`config.mk`:
```
export PLATFORM = ihp-sg13g2
export DESIGN_NAME = mips_fetch_unit
export DESIGN_NICKNAME = d
export VERILOG_FILES = /design/src/rtl/mips_fetch_unit.sv
export SDC_FILE = /design/constraint.sdc
export NUM_CORES = 1
export LEC_CHECK = 0
export BUFFER_PORTS_ARGS = -buffer_cell sg13g2_buf_2
export CELL_PAD_IN_SITES_DETAIL_PLACEMENT = 1
export CELL_PAD_IN_SITES_GLOBAL_PLACEMENT = 1
export CORE_UTILIZATION = 47
export DETAILED_ROUTE_END_ITERATION = 10
export GPL_ROUTABILITY_DRIVEN = 0
export MAX_ROUTING_LAYER = Metal4
export PLACE_DENSITY = 0.88
export SLEW_MARGIN = 20
export SYNTH_ARGS = -nofsm -noshare
export SYNTH_HDL_FRONTEND = slang
export SYNTH_SLANG_ARGS = --single-unit
```
`constraint.sdc`:
```
create_clock -name clk -period 3.45 [get_ports clk]
set_clock_uncertainty 0.05 [all_clocks]
set_input_delay 0.69 -clock clk [delete_from_list [all_inputs] [get_ports clk]]
set_output_delay 0.69 -clock clk [all_outputs]
set_load 0.03 [all_outputs]
```
`src/rtl/mips_fetch_unit.sv`:
```
// mips_fetch_unit: MIPS fetch stage (fetch PC, imem req/ack, prefetch FIFO, redirect); ports clk, rst_n (sync, active-low), redirect_valid/redirect_pc, imem_req/imem_addr/imem_ack/imem_rdata, if_valid/if_ready/if_instr/if_pc/if_pc_plus4, plus perf_fetch_cnt/perf_flush_cnt when IFU_PERF_CNT_EN is defined
module mips_fetch_unit #(
  parameter logic [31:0] RESET_PC = 32'h0000_0000,
  parameter int FIFO_DEPTH = 2
) (
  input  logic        clk,
  input  logic        rst_n,
  input  logic        redirect_valid,
  input  logic [31:0] redirect_pc,
  output logic        imem_req,
  output logic [31:0] imem_addr,
  input  logic        imem_ack,
  input  logic [31:0] imem_rdata,
  output logic        if_valid,
  input  logic        if_ready,
  output logic [31:0] if_instr,
  output logic [31:0] if_pc,
`ifdef IFU_PERF_CNT_EN
  output logic [31:0] perf_fetch_cnt,
  output logic [31:0] perf_flush_cnt,
`endif
  output logic [31:0] if_pc_plus4
);
  localparam int AW = $clog2(FIFO_DEPTH);
  localparam logic [AW:0] FULL = (AW+1)'(FIFO_DEPTH);
  typedef enum logic [1:0] {IDLE, REQ, DROP} state_t;
  state_t state_q, state_d;
  logic [31:0] fetch_pc_q, fetch_pc_d;
  logic [31:0] pc_q [FIFO_DEPTH];
  logic [31:0] instr_q [FIFO_DEPTH];
  logic [AW-1:0] wr_q, wr_d, rd_q, rd_d;
  logic [AW:0] cnt_q, cnt_d;
  logic push, pop;
  logic unused_ok;
  assign unused_ok = ^redirect_pc[1:0];
  always_comb begin
    push = state_q == REQ && imem_ack && !redirect_valid;
    pop = if_valid && if_ready;
    wr_d = redirect_valid ? '0 : wr_q + AW'(push);
    rd_d = redirect_valid ? '0 : rd_q + AW'(pop);
    cnt_d = redirect_valid ? '0 : cnt_q + (AW+1)'(push) - (AW+1)'(pop);
    fetch_pc_d = redirect_valid ? {redirect_pc[31:2], 2'b00} : push ? fetch_pc_q + 32'd4 : fetch_pc_q;
    // an unacked request (REQ or DROP) must have its ack swallowed before refetching
    state_d = redirect_valid ? ((state_q != IDLE && !imem_ack) ? DROP : REQ)
            : state_q == IDLE ? (cnt_q < FULL ? REQ : IDLE)
            : state_q == REQ ? ((!imem_ack || cnt_d < FULL) ? REQ : IDLE)
            : (imem_ack ? REQ : DROP);
  end
  always_ff @(posedge clk) begin
    if (!rst_n) begin
      state_q <= IDLE;
      fetch_pc_q <= RESET_PC;
      wr_q <= '0;
      rd_q <= '0;
      cnt_q <= '0;
      for (int i = 0; i < FIFO_DEPTH; i++) begin
        pc_q[i] <= '0;
        instr_q[i] <= '0;
      end
    end else begin
      state_q <= state_d;
      fetch_pc_q <= fetch_pc_d;
      wr_q <= wr_d;
      rd_q <= rd_d;
      cnt_q <= cnt_d;
      if (push) begin
        pc_q[wr_q] <= fetch_pc_q;
        instr_q[wr_q] <= imem_rdata;
      end
    end
  end
  assign imem_req = state_q == REQ;
  assign imem_addr = fetch_pc_q;
  assign if_valid = cnt_q != '0;
  assign if_instr = instr_q[rd_q];
  assign if_pc = pc_q[rd_q];
  assign if_pc_plus4 = if_pc + 32'd4;
`ifdef IFU_PERF_CNT_EN
  logic [31:0] perf_fetch_cnt_q, perf_fetch_cnt_d, perf_flush_cnt_q, perf_flush_cnt_d;
  always_comb begin
    perf_fetch_cnt_d = perf_fetch_cnt_q + 32'(pop);
    perf_flush_cnt_d = perf_flush_cnt_q + 32'(redirect_valid);
  end
  always_ff @(posedge clk) begin
    if (!rst_n) begin
      perf_fetch_cnt_q <= '0;
      perf_flush_cnt_q <= '0;
    end else begin
      perf_fetch_cnt_q <= perf_fetch_cnt_d;
      perf_flush_cnt_q <= perf_flush_cnt_d;
    end
  end
  assign perf_fetch_cnt = perf_fetch_cnt_q;
  assign perf_flush_cnt = perf_flush_cnt_q;
`endif
endmodule

```
# --- Word level (Yosys, flattened, before mapping) ---
# Memories as Yosys holds them, arrays and structs flattened. A register that Yosys moved wholly into a read port is not among the register bits.
# Cells that the tools add are included.
totals:
  wordCells: 54
  ram_bits: 128
  mem_count: 2
  input_bits: 69
  ff_bits: 38
  output_inout_bits: 130
mem_list:
  columns: ["memory", "depth", "width", "rd", "rd_ports_with_merged_regs", "wr", "line_no", "rtl"]
  rows:
  - ["instr_q", 2, 32, 1, 1, 2, "30", "logic [31:0] instr_q [FIFO_DEPTH];"]
  - ["pc_q", 2, 32, 1, 1, 2, "29", "logic [31:0] pc_q [FIFO_DEPTH];"]
classes:
  eq_ne: 1
  n_mux: 22
  add_sub_neg: 6
  n_lt_le_gt_ge: 2
  reduce_logical: 14
  bitwise_logic: 1
ops:
  columns: ["cell", "count"]
  rows:
  - ["$mux W32", 4]
  - ["$add A32 B3 Y32 const B", 2]
  - ["$reduce_or A32 Y1", 2]
  - ["$mux W1", 12]
  - ["$mux W2", 6]
  - ["$reduce_bool A2 Y1", 3]
  - ["$logic_and A1 B1 Y1", 4]
  - ["$lt A2 B2 Y1 const B", 2]
  - ["$add A1 B1 Y1", 2]
  - ["$add A2 B1 Y2", 1]
  - ["$eq A2 B1 Y1 const B", 1]
  - ["$logic_not A1 Y1", 2]
  - ["$logic_not A2 Y1", 1]
  - ["$reduce_or A2 Y1", 1]
  - ["$sub A2 B1 Y2", 1]
  - ["$logic_or A1 B1 Y1", 1]
  - ["$not A1 Y1", 1]

# --- Depth between registers and ports, before layout ---
# Gate-level depths: netlist of run 1.
depth:
  ltp_word: 12
  depth_mapped: 9
  ltp_nobuf: 5

# --- Worst setup path after synthesis of run 1 ---
# Ideal clock, no wire load.
synth_timing:
  path_type: "register to output"
  startpoint: "register, netlist name rd_q"
  endpoint: "output if_pc_plus4[15]"
  slack_ns: 1.327
  stages_incl_launch_ff: 10
  required_ns: 2.710
  arrival_ns: 1.383
  path_buffers: 4
  path_cell_list: "dfrbpq_1 > buf_16 > mux2_2 > and2_1 > buf_2 > nand4_1 > buf_4 > buf_4 > o21ai_1 > nand4_1"
synth_lines:
  columns: ["item", "line_no", "rtl"]
  rows:
  - ["end: declaration", "22", "output logic [31:0] if_pc_plus4"]

==> impl_metrics.sql, run 1 <==
INSERT INTO impl_metrics (metric_group, metric, value, unit) VALUES
('finish', 'num_antenna_cells', '0', ''),
('finish', 'num-fill-cells', '2138', ''),
('grt', 'first_global_vias', '7904', ''),
('cts', 'worst_skew_pair.late_latency', '0.38', 'ns'),
('timing', 'final-setup-viol-count', '0', ''),
('grt', 'initial_antenna_violation_count', '0', ''),
('drt', 'routed-via-count', '7359', ''),
('timing', 'rsz_0062_raised_after_global_routing', 'no', ''),
('worst_setup_path', 'critical_path.reg2reg.endpoint', 'instr_q[0][20]', ''),
('cts', 'buffer_count_from_post_cts_setup_fixing', '0', ''),
('cts', 'cts_tree', 'done', ''),
('synth', 'ys_types', '36', ''),
('finish', 'mostFrequentLayoutCells', 'buf_2 (191), dfrbpq_1 (160), tiehi (160)', ''),
('synth', 'synthesis.area_per_instance', '16.9', 'µm²'),
('synth', 'yosysWarningCount', '1', ''),
('die', 'placementRows', '47', ''),
('die', 'boundaryPins', '199', ''),
('power', 'p_leak', '752', 'nW'),
('worst_setup_path', 'critPathArrivalTime', '2.37', 'ns'),
('worst_setup_path', 'critPathLaunch', 'rd_q', ''),
('finish', 'proportion_of_layout_cells_with_a_drive_suffix_above_1', '19.7', '%'),
('worst_hold_path', 'hold_path_class', 'flip-flop to flip-flop', ''),
('timing', 'fin_worst_hold_slack', '0.267', 'ns'),
('die', 'core_region_area', '31700', 'µm²'),
('drt', 'initialDrtViolationCount', '362', ''),
('status', 'violations_in_the_final_reports', 'max-fanout violations', ''),
('worst_setup_path', 'critical_path.endpoint_type', 'primary output', ''),
('die', 'die-width', '214', 'µm'),
('drt', 'final_antenna_net_count', '0', ''),
('finish', 'fin_util', '60.8', '%'),
('grt', 'grt.overflow.total', '0', ''),
('drt', 'detail_route.wirelength', '36400', 'µm'),
('worst_setup_path', 'critPathRequiredTime', '2.71', 'ns'),
('cts', 'clock_tree.buffer_depth', '3', ''),
('cts', 'number_of_clock_buffers_inserted_by_tritoncts', '49', ''),
('timing', 'final-max-slew-violation-count', '0', ''),
('finish', 'finalInstanceArea', '19300', 'µm²'),
('cts', 'clk_root_buffer_cell', 'buf_8', ''),
('timing', 'relSlewSlack', '70.0', '%'),
('synth', 'synth-main-ff-cell', 'dfrbpq_1', ''),
('drt', 'dr.pass1.iters', '4', ''),
('placement', 'post-dp-hpwl', '28300', 'µm'),
('synth', 'post_synth_xor_area_fraction', '5.11', '%'),
('worst_setup_path', 'worst_setup_start_kind', 'flip-flop', ''),
('timing', 'finalWorstSetupSlack', '0.339', 'ns'),
('die', 'starting_density_of_the_core', '47.5', '%'),
('drt', 'wl_per_cell', '28.3', 'µm'),
('worst_setup_path', 'critical_path.endpoint', 'if_pc_plus4[27]', ''),
('grt', 'grt_first_pass_wirelength', '55600', 'µm'),
('synth', 'area_fraction_in_compound_gates_after_synthesis', '14.4', '%'),
('synth', 'syn_area', '15100', 'µm²'),
('placement', 'placement.cell_area', '17800', 'µm²'),
('worst_setup_path', 'worst_r2r_startpoint', 'state_q[0]', ''),
('timing', 'min_period', '3.11', 'ns'),
('power', 'power.density_cell_area', '251', 'nW/µm²'),
('worst_setup_path', 'worst-r2r-cell-count', '7', ''),
('cts', 'htree_num_levels', '5', ''),
('die', 'die_height', '214', 'µm'),
('cts', 'clk_pin_slew', '0.03', 'ns'),
('synth', 'postSynthRegisterBits', '160', ''),
('finish', 'layout.cells.most_common', 'buf_2', ''),
('timing', 'fanout_violations', '1', ''),
('synth', 'synthCells', '890', ''),
('placement', 'dp_worst_setup_slack', '0.726', 'ns'),
('finish', 'final_nets', '1358', ''),
('timing', 'clock.fmax', '321', 'MHz'),
('synth', 'synth.yosys.seq_area_share', '52.0', '%'),
('grt', 'grt_use_total', '14.6', '%'),
('run', 'number_of_maximum_capacitance_violations', '0', ''),
('synth', 'largest_family_of_logic_cells_by_synthesized_area', 'compound AO/OA/AOI/OAI gates', ''),
('status', 'run_status', 'finished with violations', '');
synthesized netlist by cell type (5+ instances only):
cell type / n / area share (%)
nor2b_1: 8 / 0.48
xnor2_1: 19 / 1.8
inv_1: 148 / 5.3
buf_2: 19 / 1.1
buf_1: 57 / 2.7
and2_1: 13 / 0.78
dfrbpq_1: 160 / 52
nand3b_1: 5 / 0.42
nor2_1: 21 / 1.0
a21oi_1: 45 / 2.7
a22oi_1: 127 / 9.1
nand2_1: 33 / 1.6
nor3_1: 13 / 0.78
nand4_1: 18 / 1.3
xor2_1: 34 / 3.3
mux2_1: 50 / 6.0
nand3_1: 25 / 1.5
nand2b_1: 5 / 0.30
o21ai_1: 39 / 2.3
nor4_1: 11 / 0.79
registers in the layout (all words and copies together) (netlist names):
signal     cells
instr_q       64
wr_q           1
pc_q          60
rd_q           1
state_q        2
cnt_q          2
imem_addr     30
area by class of cell:
type / instances / area, µm² / area share [%]
tie: 166 / 1200 / 6.25
clock buffer: 49 / 1500 / 7.80
sequential: 160 / 7840 / 40.6
multi-input combinational: 497 / 5650 / 29.3
timing repair buffer: 267 / 2290 / 11.9
inverter: 148 / 806 / 4.18
per-stage QoR:
| step | std cells | power [mW] |
|---|---|---|
| floorplan | 1054 | 2.76 |
| global placement | 1238 | 2.86 |
| detailed placement | 1238 | 2.87 |
| CTS | 1287 | 4.86 |
| global route | 1287 | 4.98 |
| finish | 1287 | 4.84 |
where the power goes:
part	internal, mW	switching, mW
Clock	1.37	0.616
Sequential	2.57	0.0372
Combinational	0.0851	0.165
worst max-delay path, stage by stage, from the launching register on:
cell,delay (ns)
dfrbpq_1,0.28
buf_1,0.16
buf_1,0.20
buf_1,0.18
nand4_1,0.12
o21ai_1,0.09
nand4_1,0.43
nor4_2,0.25
xor2_1,0.16
buf_2,0.14
worst min path at each step:
stage              startpoint             end  slack (ns)  cells after the start
2_1_floorplan   instr_q[0][0]   instr_q[0][0]        0.24                      2
3_3_place_gp    instr_q[0][4]   instr_q[0][4]        0.25                      2
3_5_place_dp      pc_q[0][24]     pc_q[0][24]        0.26                      2
4_1_cts           pc_q[0][24]     pc_q[0][24]        0.27                      2
5_1_grt         instr_q[1][5]   instr_q[1][5]        0.28                      2
6_report       instr_q[0][10]  instr_q[0][10]        0.27                      2
cell families after synthesis:
kind of cell,count (synthesis)
flops,160
mux,54
xor+xnor,53
buf+inv,231
compound gates,213
other cells,2
simple gates,177
per-layer routing:
metal | wire (µm) | GRT usage [%]
Metal2 | 20700 | 28.0
Metal3 | 14800 | 15.3
Metal4 | 978 | 0.193
Metal5 | 0 | -
Note: power is estimated with default switching activity, not from simulation.
==> run 2: changes to the inputs <==
--- a/config.mk
+++ b/config.mk
@@ -8,12 +8,12 @@
 export BUFFER_PORTS_ARGS = -buffer_cell sg13g2_buf_2
 export CELL_PAD_IN_SITES_DETAIL_PLACEMENT = 1
 export CELL_PAD_IN_SITES_GLOBAL_PLACEMENT = 1
+export CORE_ASPECT_RATIO = 1.5
 export CORE_UTILIZATION = 47
 export DETAILED_ROUTE_END_ITERATION = 10
 export GPL_ROUTABILITY_DRIVEN = 0
 export MAX_ROUTING_LAYER = Metal4
 export PLACE_DENSITY = 0.88
-export SLEW_MARGIN = 20
 export SYNTH_ARGS = -nofsm -noshare
 export SYNTH_HDL_FRONTEND = slang
 export SYNTH_SLANG_ARGS = --single-unit
==> run 2 against run 1 <==
  * The run still ends with max-fanout violations unresolved
  * Register-to-register slack improved by 0.38 ns
  * Non-clock buffer count decreased by 5
  * Sequential power about the same
  * Sequential share of layout area increased by 0.088 points
  * Die area increased by 0.57%
  * Via count increased by 2.0%
  * Cell count decreased by 0.39%
  * Final area decreased by 0.22%
  * Power increased by 0.44%
  * Clock-buffer cell count unchanged
==> impl_metrics.sql, run 2 (synthesized netlist as in run 1, its figures left out) <==
INSERT INTO impl_metrics (metric_group, metric, value, unit) VALUES
('status', 'run_status', 'finished with violations', ''),
('status', 'violations_in_the_final_reports', 'max-fanout violations', ''),
('worst_setup_path', 'combined_buffer_and_inverter_count_along_the_critical_path', '4', ''),
('worst_hold_path', 'hold_path_class', 'flip-flop to flip-flop', ''),
('finish', 'final_nets', '1353', ''),
('placement', 'portBuffers', '190', ''),
('finish', 'proportion_of_layout_cells_with_a_drive_suffix_above_1', '19.8', '%'),
('power', 'power.density_cell_area', '253', 'nW/µm²'),
('grt', 'grt.overflow.total', '0', ''),
('drt', 'viasPerCell', '5.86', ''),
('worst_setup_path', 'critical_path.reg2reg.endpoint', 'imem_addr[12]', ''),
('cts', 'clock_tree.buffer_depth', '3', ''),
('drt', 'final_antenna_net_count', '0', ''),
('drt', 'initialDrtViolationCount', '521', ''),
('worst_setup_path', 'regToRegSetupSlack', '1.68', 'ns'),
('die', 'die_height', '254', 'µm'),
('timing', 'timing.final.hold_violations', '0', ''),
('finish', 'largest-register', 'instr_q', ''),
('die', 'floorplan.die_area', '46100', 'µm²'),
('die', 'n_tap_cell', '0', ''),
('worst_setup_path', 'critPathRequiredTime', '2.71', 'ns'),
('timing', 'min_period', '3.17', 'ns'),
('finish', 'sequential_cell_area', '7840', 'µm²'),
('power', 'peakVddDrop', '8.52', 'mV'),
('cts', 'postCtsHoldBufs', '0', ''),
('timing', 'fanout_violations', '1', ''),
('cts', 'buffer_count_from_post_cts_setup_fixing', '0', ''),
('drt', 'wl_per_cell', '29.2', 'µm'),
('grt', 'maximum_number_of_pins_on_one_net_before_global_route_repair', '17', ''),
('worst_setup_path', 'worst_setup_start_kind', 'flip-flop', ''),
('grt', 'grt_first_pass_wirelength', '57300', 'µm'),
('die', 'starting_density_of_the_core', '47.9', '%'),
('die', 'boundaryPins', '199', ''),
('timing', 'clock.fmax', '315', 'MHz'),
('timing', 'final-setup-viol-count', '0', ''),
('placement', 'post-dp-hpwl', '28400', 'µm'),
('worst_setup_path', 'worst-r2r-cell-count', '5', ''),
('worst_setup_path', 'crit_fanout', '8', ''),
('grt', 'initial_antenna_violation_count', '0', ''),
('cts', 'number_of_clock_buffers_inserted_by_tritoncts', '49', ''),
('timing', 'rsz_0062_raised_after_global_routing', 'no', ''),
('finish', 'flip_flop_count_of_the_largest_register_after_layout', '64', ''),
('cts', 'htree_num_levels', '5', ''),
('worst_hold_path', 'timing.hold.worst.start', 'instr_q[0][14]', ''),
('cts', 'worst_skew_pair.late_latency', '0.37', 'ns'),
('placement', 'dp_cells', '1233', ''),
('drt', 'wl_metal3', '14600', 'µm'),
('drt', 'routed-via-count', '7508', ''),
('power', 'p_int', '4.02', 'mW'),
('worst_setup_path', 'max_stage_delay', '0.43', 'ns'),
('power', 'power.share.clock', '41.3', '%'),
('power', 'p_leak', '742', 'nW'),
('worst_setup_path', 'critical_path.endpoint', 'if_pc_plus4[27]', ''),
('finish', 'layout.cells.most_common', 'buf_2', ''),
('cts', 'cts_tree', 'done', ''),
('die', 'placementRows', '57', ''),
('power', 'power.sequential.fraction', '53.5', '%'),
('finish', 'mostFrequentLayoutCells', 'buf_2 (192), dfrbpq_1 (160), tiehi (160)', ''),
('finish', 'num-fill-cells', '2090', ''),
('worst_setup_path', 'critPathLaunch', 'rd_q', ''),
('worst_setup_path', 'critPathArrivalTime', '2.43', 'ns'),
('power', 'share_comb_of_total_power', '5.2', '%'),
('timing', 'final-max-slew-violation-count', '0', ''),
('worst_setup_path', 'path_depth', '9', ''),
('grt', 'grt_use_total', '15.0', '%'),
('power', 'design_power_total', '4.86', 'mW'),
('worst_setup_path', 'worstPathCellList', 'buf_1, buf_1, buf_1, nand4_1, o21ai_1, nand4_1, nor4_2, xor2_1, buf_2', ''),
('finish', 'final-instance-count-excl-fill', '1282', ''),
('timing', 'timing_worst_slew_pin_value', '0.499', 'ns'),
('cts', 'clk_root_buffer_cell', 'buf_8', ''),
('finish', 'multiInputGateArea', '5650', 'µm²'),
('grt', 'first_global_vias', '7909', ''),
('die', 'core_region_area', '31400', 'µm²'),
('finish', 'flow.area_growth_from_synthesis', '27.7', '%'),
('worst_setup_path', 'kind_of_cell_adding_the_most_delay_to_the_critical_path', 'simple AND/OR/NAND/NOR gates', ''),
('drt', 'metal4_length', '1340', 'µm'),
('run', 'number_of_maximum_capacitance_violations', '0', ''),
('timing', 'relSlewSlack', '80.1', '%'),
('cts', 'cts.repair.resized', '0', ''),
('worst_setup_path', 'worst_r2r_startpoint', 'imem_addr[3]', ''),
('power', 'netSwitchingPower', '0.841', 'mW'),
('worst_setup_path', 'cp_slowest_cell', 'nand4_1', ''),
('drt', 'metal2_length', '21500', 'µm'),
('worst_setup_path', 'setup.worst_path.class', 'flip-flop to primary output', ''),
('timing', 'layout_worst_path_cycle_share', '92.0', '%'),
('worst_setup_path', 'critical_path.endpoint_type', 'primary output', ''),
('drt', 'count_of_unresolved_drc_violations_after_routing', '0', ''),
('die', 'die-width', '181', 'µm'),
('drt', 'dr.pass1.iters', '5', ''),
('power', 'switching_part_of_the_total_power', '17.3', '%'),
('drt', 'detail_route.wirelength', '37400', 'µm'),
('finish', 'num_antenna_cells', '0', ''),
('cts', 'clk_pin_slew', '0.03', 'ns'),
('worst_setup_path', 'path_common_cell', 'buf_1', ''),
('cts', 'numClockSinks', '160', ''),
('timing', 'finalSetupTns', '0', 'ns');
[run 2: changes by cell type in the layout (fill, tap and decap cells not counted)]
cell	change
buf_1	-5
buf_2	+1
buf_4	-1
[run 2: metal layers]
| metal | global-route usage, % | share of wire (%) |
|---|---|---|
| Metal5 | - | 0 |
| Metal2 | 30.7 | 57 |
| Metal4 | 0.117 | 3.6 |
| Metal3 | 14.5 | 39 |
[run 2: layout make-up]
type | count | area share, %
flip-flops and latches | 160 | 40.7
inverters | 148 | 4.19
clock buffers | 49 | 7.81
multi-input cells | 497 | 29.3
tie cells | 166 | 6.26
repair buffers | 262 | 11.7
[run 2: worst register-to-register path, stage delays in order (launching register included)]
cell      delay [ns]
dfrbpq_1        0.26
nand4_1         0.40
nor4_1          0.52
nand2_1         0.17
xor2_1          0.13
a21oi_1         0.10
[run 2: worst min-delay path by stage]
stage          slack [ns]  depth (start not counted)             end
6_report             0.27                          2  instr_q[0][14]
3_5_place_dp         0.26                          2      pc_q[0][8]
5_1_grt              0.28                          2     pc_q[1][29]
3_3_place_gp         0.25                          2      pc_q[0][7]
4_1_cts              0.27                          2  instr_q[1][25]
2_1_floorplan        0.24                          2   instr_q[0][0]
[run 2: power by group through the flow]
stage               logic, mW  registers [mW]  clock network (mW)
floorplan               0.141            2.62                   0
global placement        0.240            2.62                   0
detailed placement      0.245            2.62                   0
CTS                     0.248            2.60                2.03
global route            0.275            2.61                2.12
finish                  0.252            2.60                2.01
[run 2: through the flow]
stage / cell area (µm²) / utilization [%] / setup slack (ns) / hold slack, ns
4_1_cts: 19200 / 61.2 / 0.288 / 0.267
6_report: 19200 / 61.2 / 0.275 / 0.269
3_5_place_dp: 17700 / 56.4 / 0.698 / 0.257
3_3_place_gp: 17700 / 56.4 / 0.747 / 0.252
2_1_floorplan: 16300 / - / 1.33 / 0.242
5_1_grt: 19200 / 61.2 / 0.0819 / 0.280
==> run 3: changes to the inputs <==
--- a/config.mk
+++ b/config.mk
@@ -14,6 +14,7 @@
 export GPL_ROUTABILITY_DRIVEN = 0
 export MAX_ROUTING_LAYER = Metal4
 export PLACE_DENSITY = 0.88
+export REMOVE_ABC_BUFFERS = 1
 export SYNTH_ARGS = -nofsm -noshare
 export SYNTH_HDL_FRONTEND = slang
 export SYNTH_SLANG_ARGS = --single-unit
==> run 3 against run 2 <==
  * The run still ends with max-fanout violations unresolved
  * Fmax grew 0.77%
  * Largest power group unchanged
  * Highest routed layer unchanged
  * Non-clock buffer count grew 5
  * Sequential power is essentially flat
==> impl_metrics.sql, run 3 (synthesized netlist as in run 1, its figures left out) <==
INSERT INTO impl_metrics (metric_group, metric, value, unit) VALUES
('timing', 'rsz_0062_raised_after_global_routing', 'no', ''),
('finish', 'num-fill-cells', '2112', ''),
('power', 'power.density_cell_area', '252', 'nW/µm²'),
('grt', 'grt_first_pass_wirelength', '58300', 'µm'),
('finish', 'layout.cells.most_common', 'buf_2', ''),
('timing', 'clock.fmax', '317', 'MHz'),
('finish', 'flip_flop_count_of_the_largest_register_after_layout', '64', ''),
('cts', 'postCtsHoldBufs', '0', ''),
('grt', 'grt_use_total', '15.2', '%'),
('cts', 'worst_skew_pair.late_latency', '0.37', 'ns'),
('power', 'p_leak', '739', 'nW'),
('status', 'violations_in_the_final_reports', 'max-fanout violations', ''),
('worst_setup_path', 'regToRegSetupSlack', '1.53', 'ns'),
('cts', 'clock_tree.buffer_depth', '3', ''),
('worst_hold_path', 'holdPathEnd', 'instr_q[0][27]', ''),
('worst_setup_path', 'critPathLaunch', 'rd_q', ''),
('die', 'die_height', '254', 'µm'),
('cts', 'clk_pin_slew', '0.03', 'ns'),
('drt', 'final_antenna_net_count', '0', ''),
('die', 'boundaryPins', '199', ''),
('grt', 'initial_antenna_violation_count', '0', ''),
('drt', 'count_of_unresolved_drc_violations_after_routing', '0', ''),
('die', 'placementRows', '57', ''),
('timing', 'final-setup-viol-count', '0', ''),
('cts', 'numClockSinks', '160', ''),
('timing', 'fanout_violations', '1', ''),
('grt', 'grt.overflow.total', '0', ''),
('grt', 'maximum_number_of_pins_on_one_net_before_global_route_repair', '17', ''),
('worst_hold_path', 'hold_path_class', 'flip-flop to flip-flop', ''),
('drt', 'routed-via-count', '7414', ''),
('finish', 'flow.area_growth_from_synthesis', '27.9', '%'),
('power', 'peakVddDrop', '6.33', 'mV'),
('placement', 'portBuffers', '190', ''),
('die', 'core_region_area', '31400', 'µm²'),
('timing', 'min_period', '3.15', 'ns'),
('drt', 'wl_per_cell', '28.9', 'µm'),
('die', 'starting_density_of_the_core', '47.9', '%'),
('placement', 'post-dp-hpwl', '28200', 'µm'),
('status', 'run_status', 'finished with violations', ''),
('worst_setup_path', 'critical_path.endpoint_type', 'primary output', ''),
('worst_hold_path', 'worst_hold_path_stage_count', '2', ''),
('worst_setup_path', 'critical_path.reg2reg.endpoint', 'instr_q[0][21]', ''),
('drt', 'viasPerCell', '5.76', ''),
('grt', 'first_global_vias', '7857', ''),
('cts', 'buffer_count_from_post_cts_setup_fixing', '0', ''),
('finish', 'multiInputGateArea', '5650', 'µm²'),
('cts', 'htree_num_levels', '5', ''),
('worst_setup_path', 'worst-r2r-cell-count', '6', ''),
('timing', 'relSlewSlack', '76.2', '%'),
('worst_setup_path', 'worst_r2r_startpoint', 'state_q[0]', ''),
('worst_setup_path', 'critPathArrivalTime', '2.41', 'ns'),
('finish', 'largest-register', 'instr_q', ''),
('timing', 'timing_worst_slew_pin_value', '0.596', 'ns'),
('cts', 'cts.repair.resized', '0', ''),
('worst_setup_path', 'setup.worst_path.class', 'flip-flop to primary output', ''),
('finish', 'num_antenna_cells', '0', ''),
('worst_setup_path', 'critPathRequiredTime', '2.71', 'ns'),
('die', 'die-width', '181', 'µm'),
('finish', 'proportion_of_layout_cells_with_a_drive_suffix_above_1', '19.7', '%'),
('timing', 'timing.final.hold_violations', '0', ''),
('die', 'floorplan.die_area', '46100', 'µm²'),
('worst_setup_path', 'worst_setup_start_kind', 'flip-flop', ''),
('timing', 'layout_worst_path_cycle_share', '91.3', '%'),
('timing', 'final-max-slew-violation-count', '0', ''),
('cts', 'cts_tree', 'done', ''),
('finish', 'sequential_cell_area', '7840', 'µm²'),
('die', 'n_tap_cell', '0', ''),
('worst_setup_path', 'crit_fanout', '7', ''),
('cts', 'clk_root_buffer_cell', 'buf_8', ''),
('finish', 'mostFrequentLayoutCells', 'buf_2 (191), dfrbpq_1 (160), tiehi (160)', ''),
('power', 'design_power_total', '4.87', 'mW'),
('drt', 'detail_route.wirelength', '37200', 'µm'),
('drt', 'initialDrtViolationCount', '488', ''),
('run', 'number_of_maximum_capacitance_violations', '0', ''),
('worst_hold_path', 'timing.hold.worst.start', 'instr_q[0][27]', ''),
('cts', 'number_of_clock_buffers_inserted_by_tritoncts', '49', ''),
('timing', 'fin_worst_hold_slack', '0.267', 'ns'),
('drt', 'dr.pass1.iters', '4', ''),
('finish', 'final_nets', '1358', '');
[run 3: critical path, cell delays in order (launching register included)]
cell and delay, ns:
dfrbpq_1 0.24, buf_1 0.22, nand4_1 0.16, o21ai_1 0.20, nand4_1 0.48, buf_1 0.25
nor4_2 0.21, xor2_1 0.15, buf_2 0.13
[run 3: cell type report]
| class | instances | area share (%) |
|---|---|---|
| clock buffer | 49 | 7.80 |
| inverter | 148 | 4.18 |
| multi-input combinational | 497 | 29.3 |
| sequential | 160 | 40.6 |
| tie | 166 | 6.25 |
| timing repair buffer | 267 | 11.8 |
[run 3: worst max path at each step]
stage | endpoint | slack (ns) | cells after the start
floorplan | instr_q[0][0] | -0.80 | 4
global placement | if_pc_plus4[27] | 0.73 | 8
detailed placement | if_pc_plus4[27] | 0.65 | 8
CTS | if_pc_plus4[27] | 0.22 | 8
global route | if_pc_plus4[27] | 0.02 | 8
finish | if_pc_plus4[27] | 0.30 | 8
[run 3: through the flow]
| stage | TNS, ns | util (%) | instance area [µm²] | instances | setup WS, ns |
|---|---|---|---|---|---|
| final | 0 | 61.3 | 19300 | 1287 | 0.300 |
| after global routing | 0 | 61.3 | 19300 | 1287 | 0.0194 |
| after CTS | 0 | 61.3 | 19300 | 1287 | 0.222 |
| after detailed placement | 0 | 56.6 | 17800 | 1238 | 0.650 |
| after global placement | 0 | 56.6 | 17800 | 1238 | 0.727 |
| after floorplan | -106.47 | - | 15500 | 971 | -0.798 |
[run 3: metal layers]
layer | part of all wire [%] | wire length [µm] | GRT usage (%) | vias up
Metal1 | - | - | - | 3801
Metal2 | 58 | 21500 | 30.7 | 3467
Metal3 | 39 | 14700 | 14.9 | 146
Metal4 | 2.6 | 959 | 0.0389 | 0
Metal5 | 0 | 0 | - | -
[run 3: power by group]
| part | total, mW | internal, mW | switching (mW) |
|---|---|---|---|
| registers | 2.60 | 2.56 | 0.0372 |
| clock network | 2.01 | 1.37 | 0.638 |
| logic | 0.252 | 0.0848 | 0.167 |
| total | 4.87 | 4.02 | 0.842 |
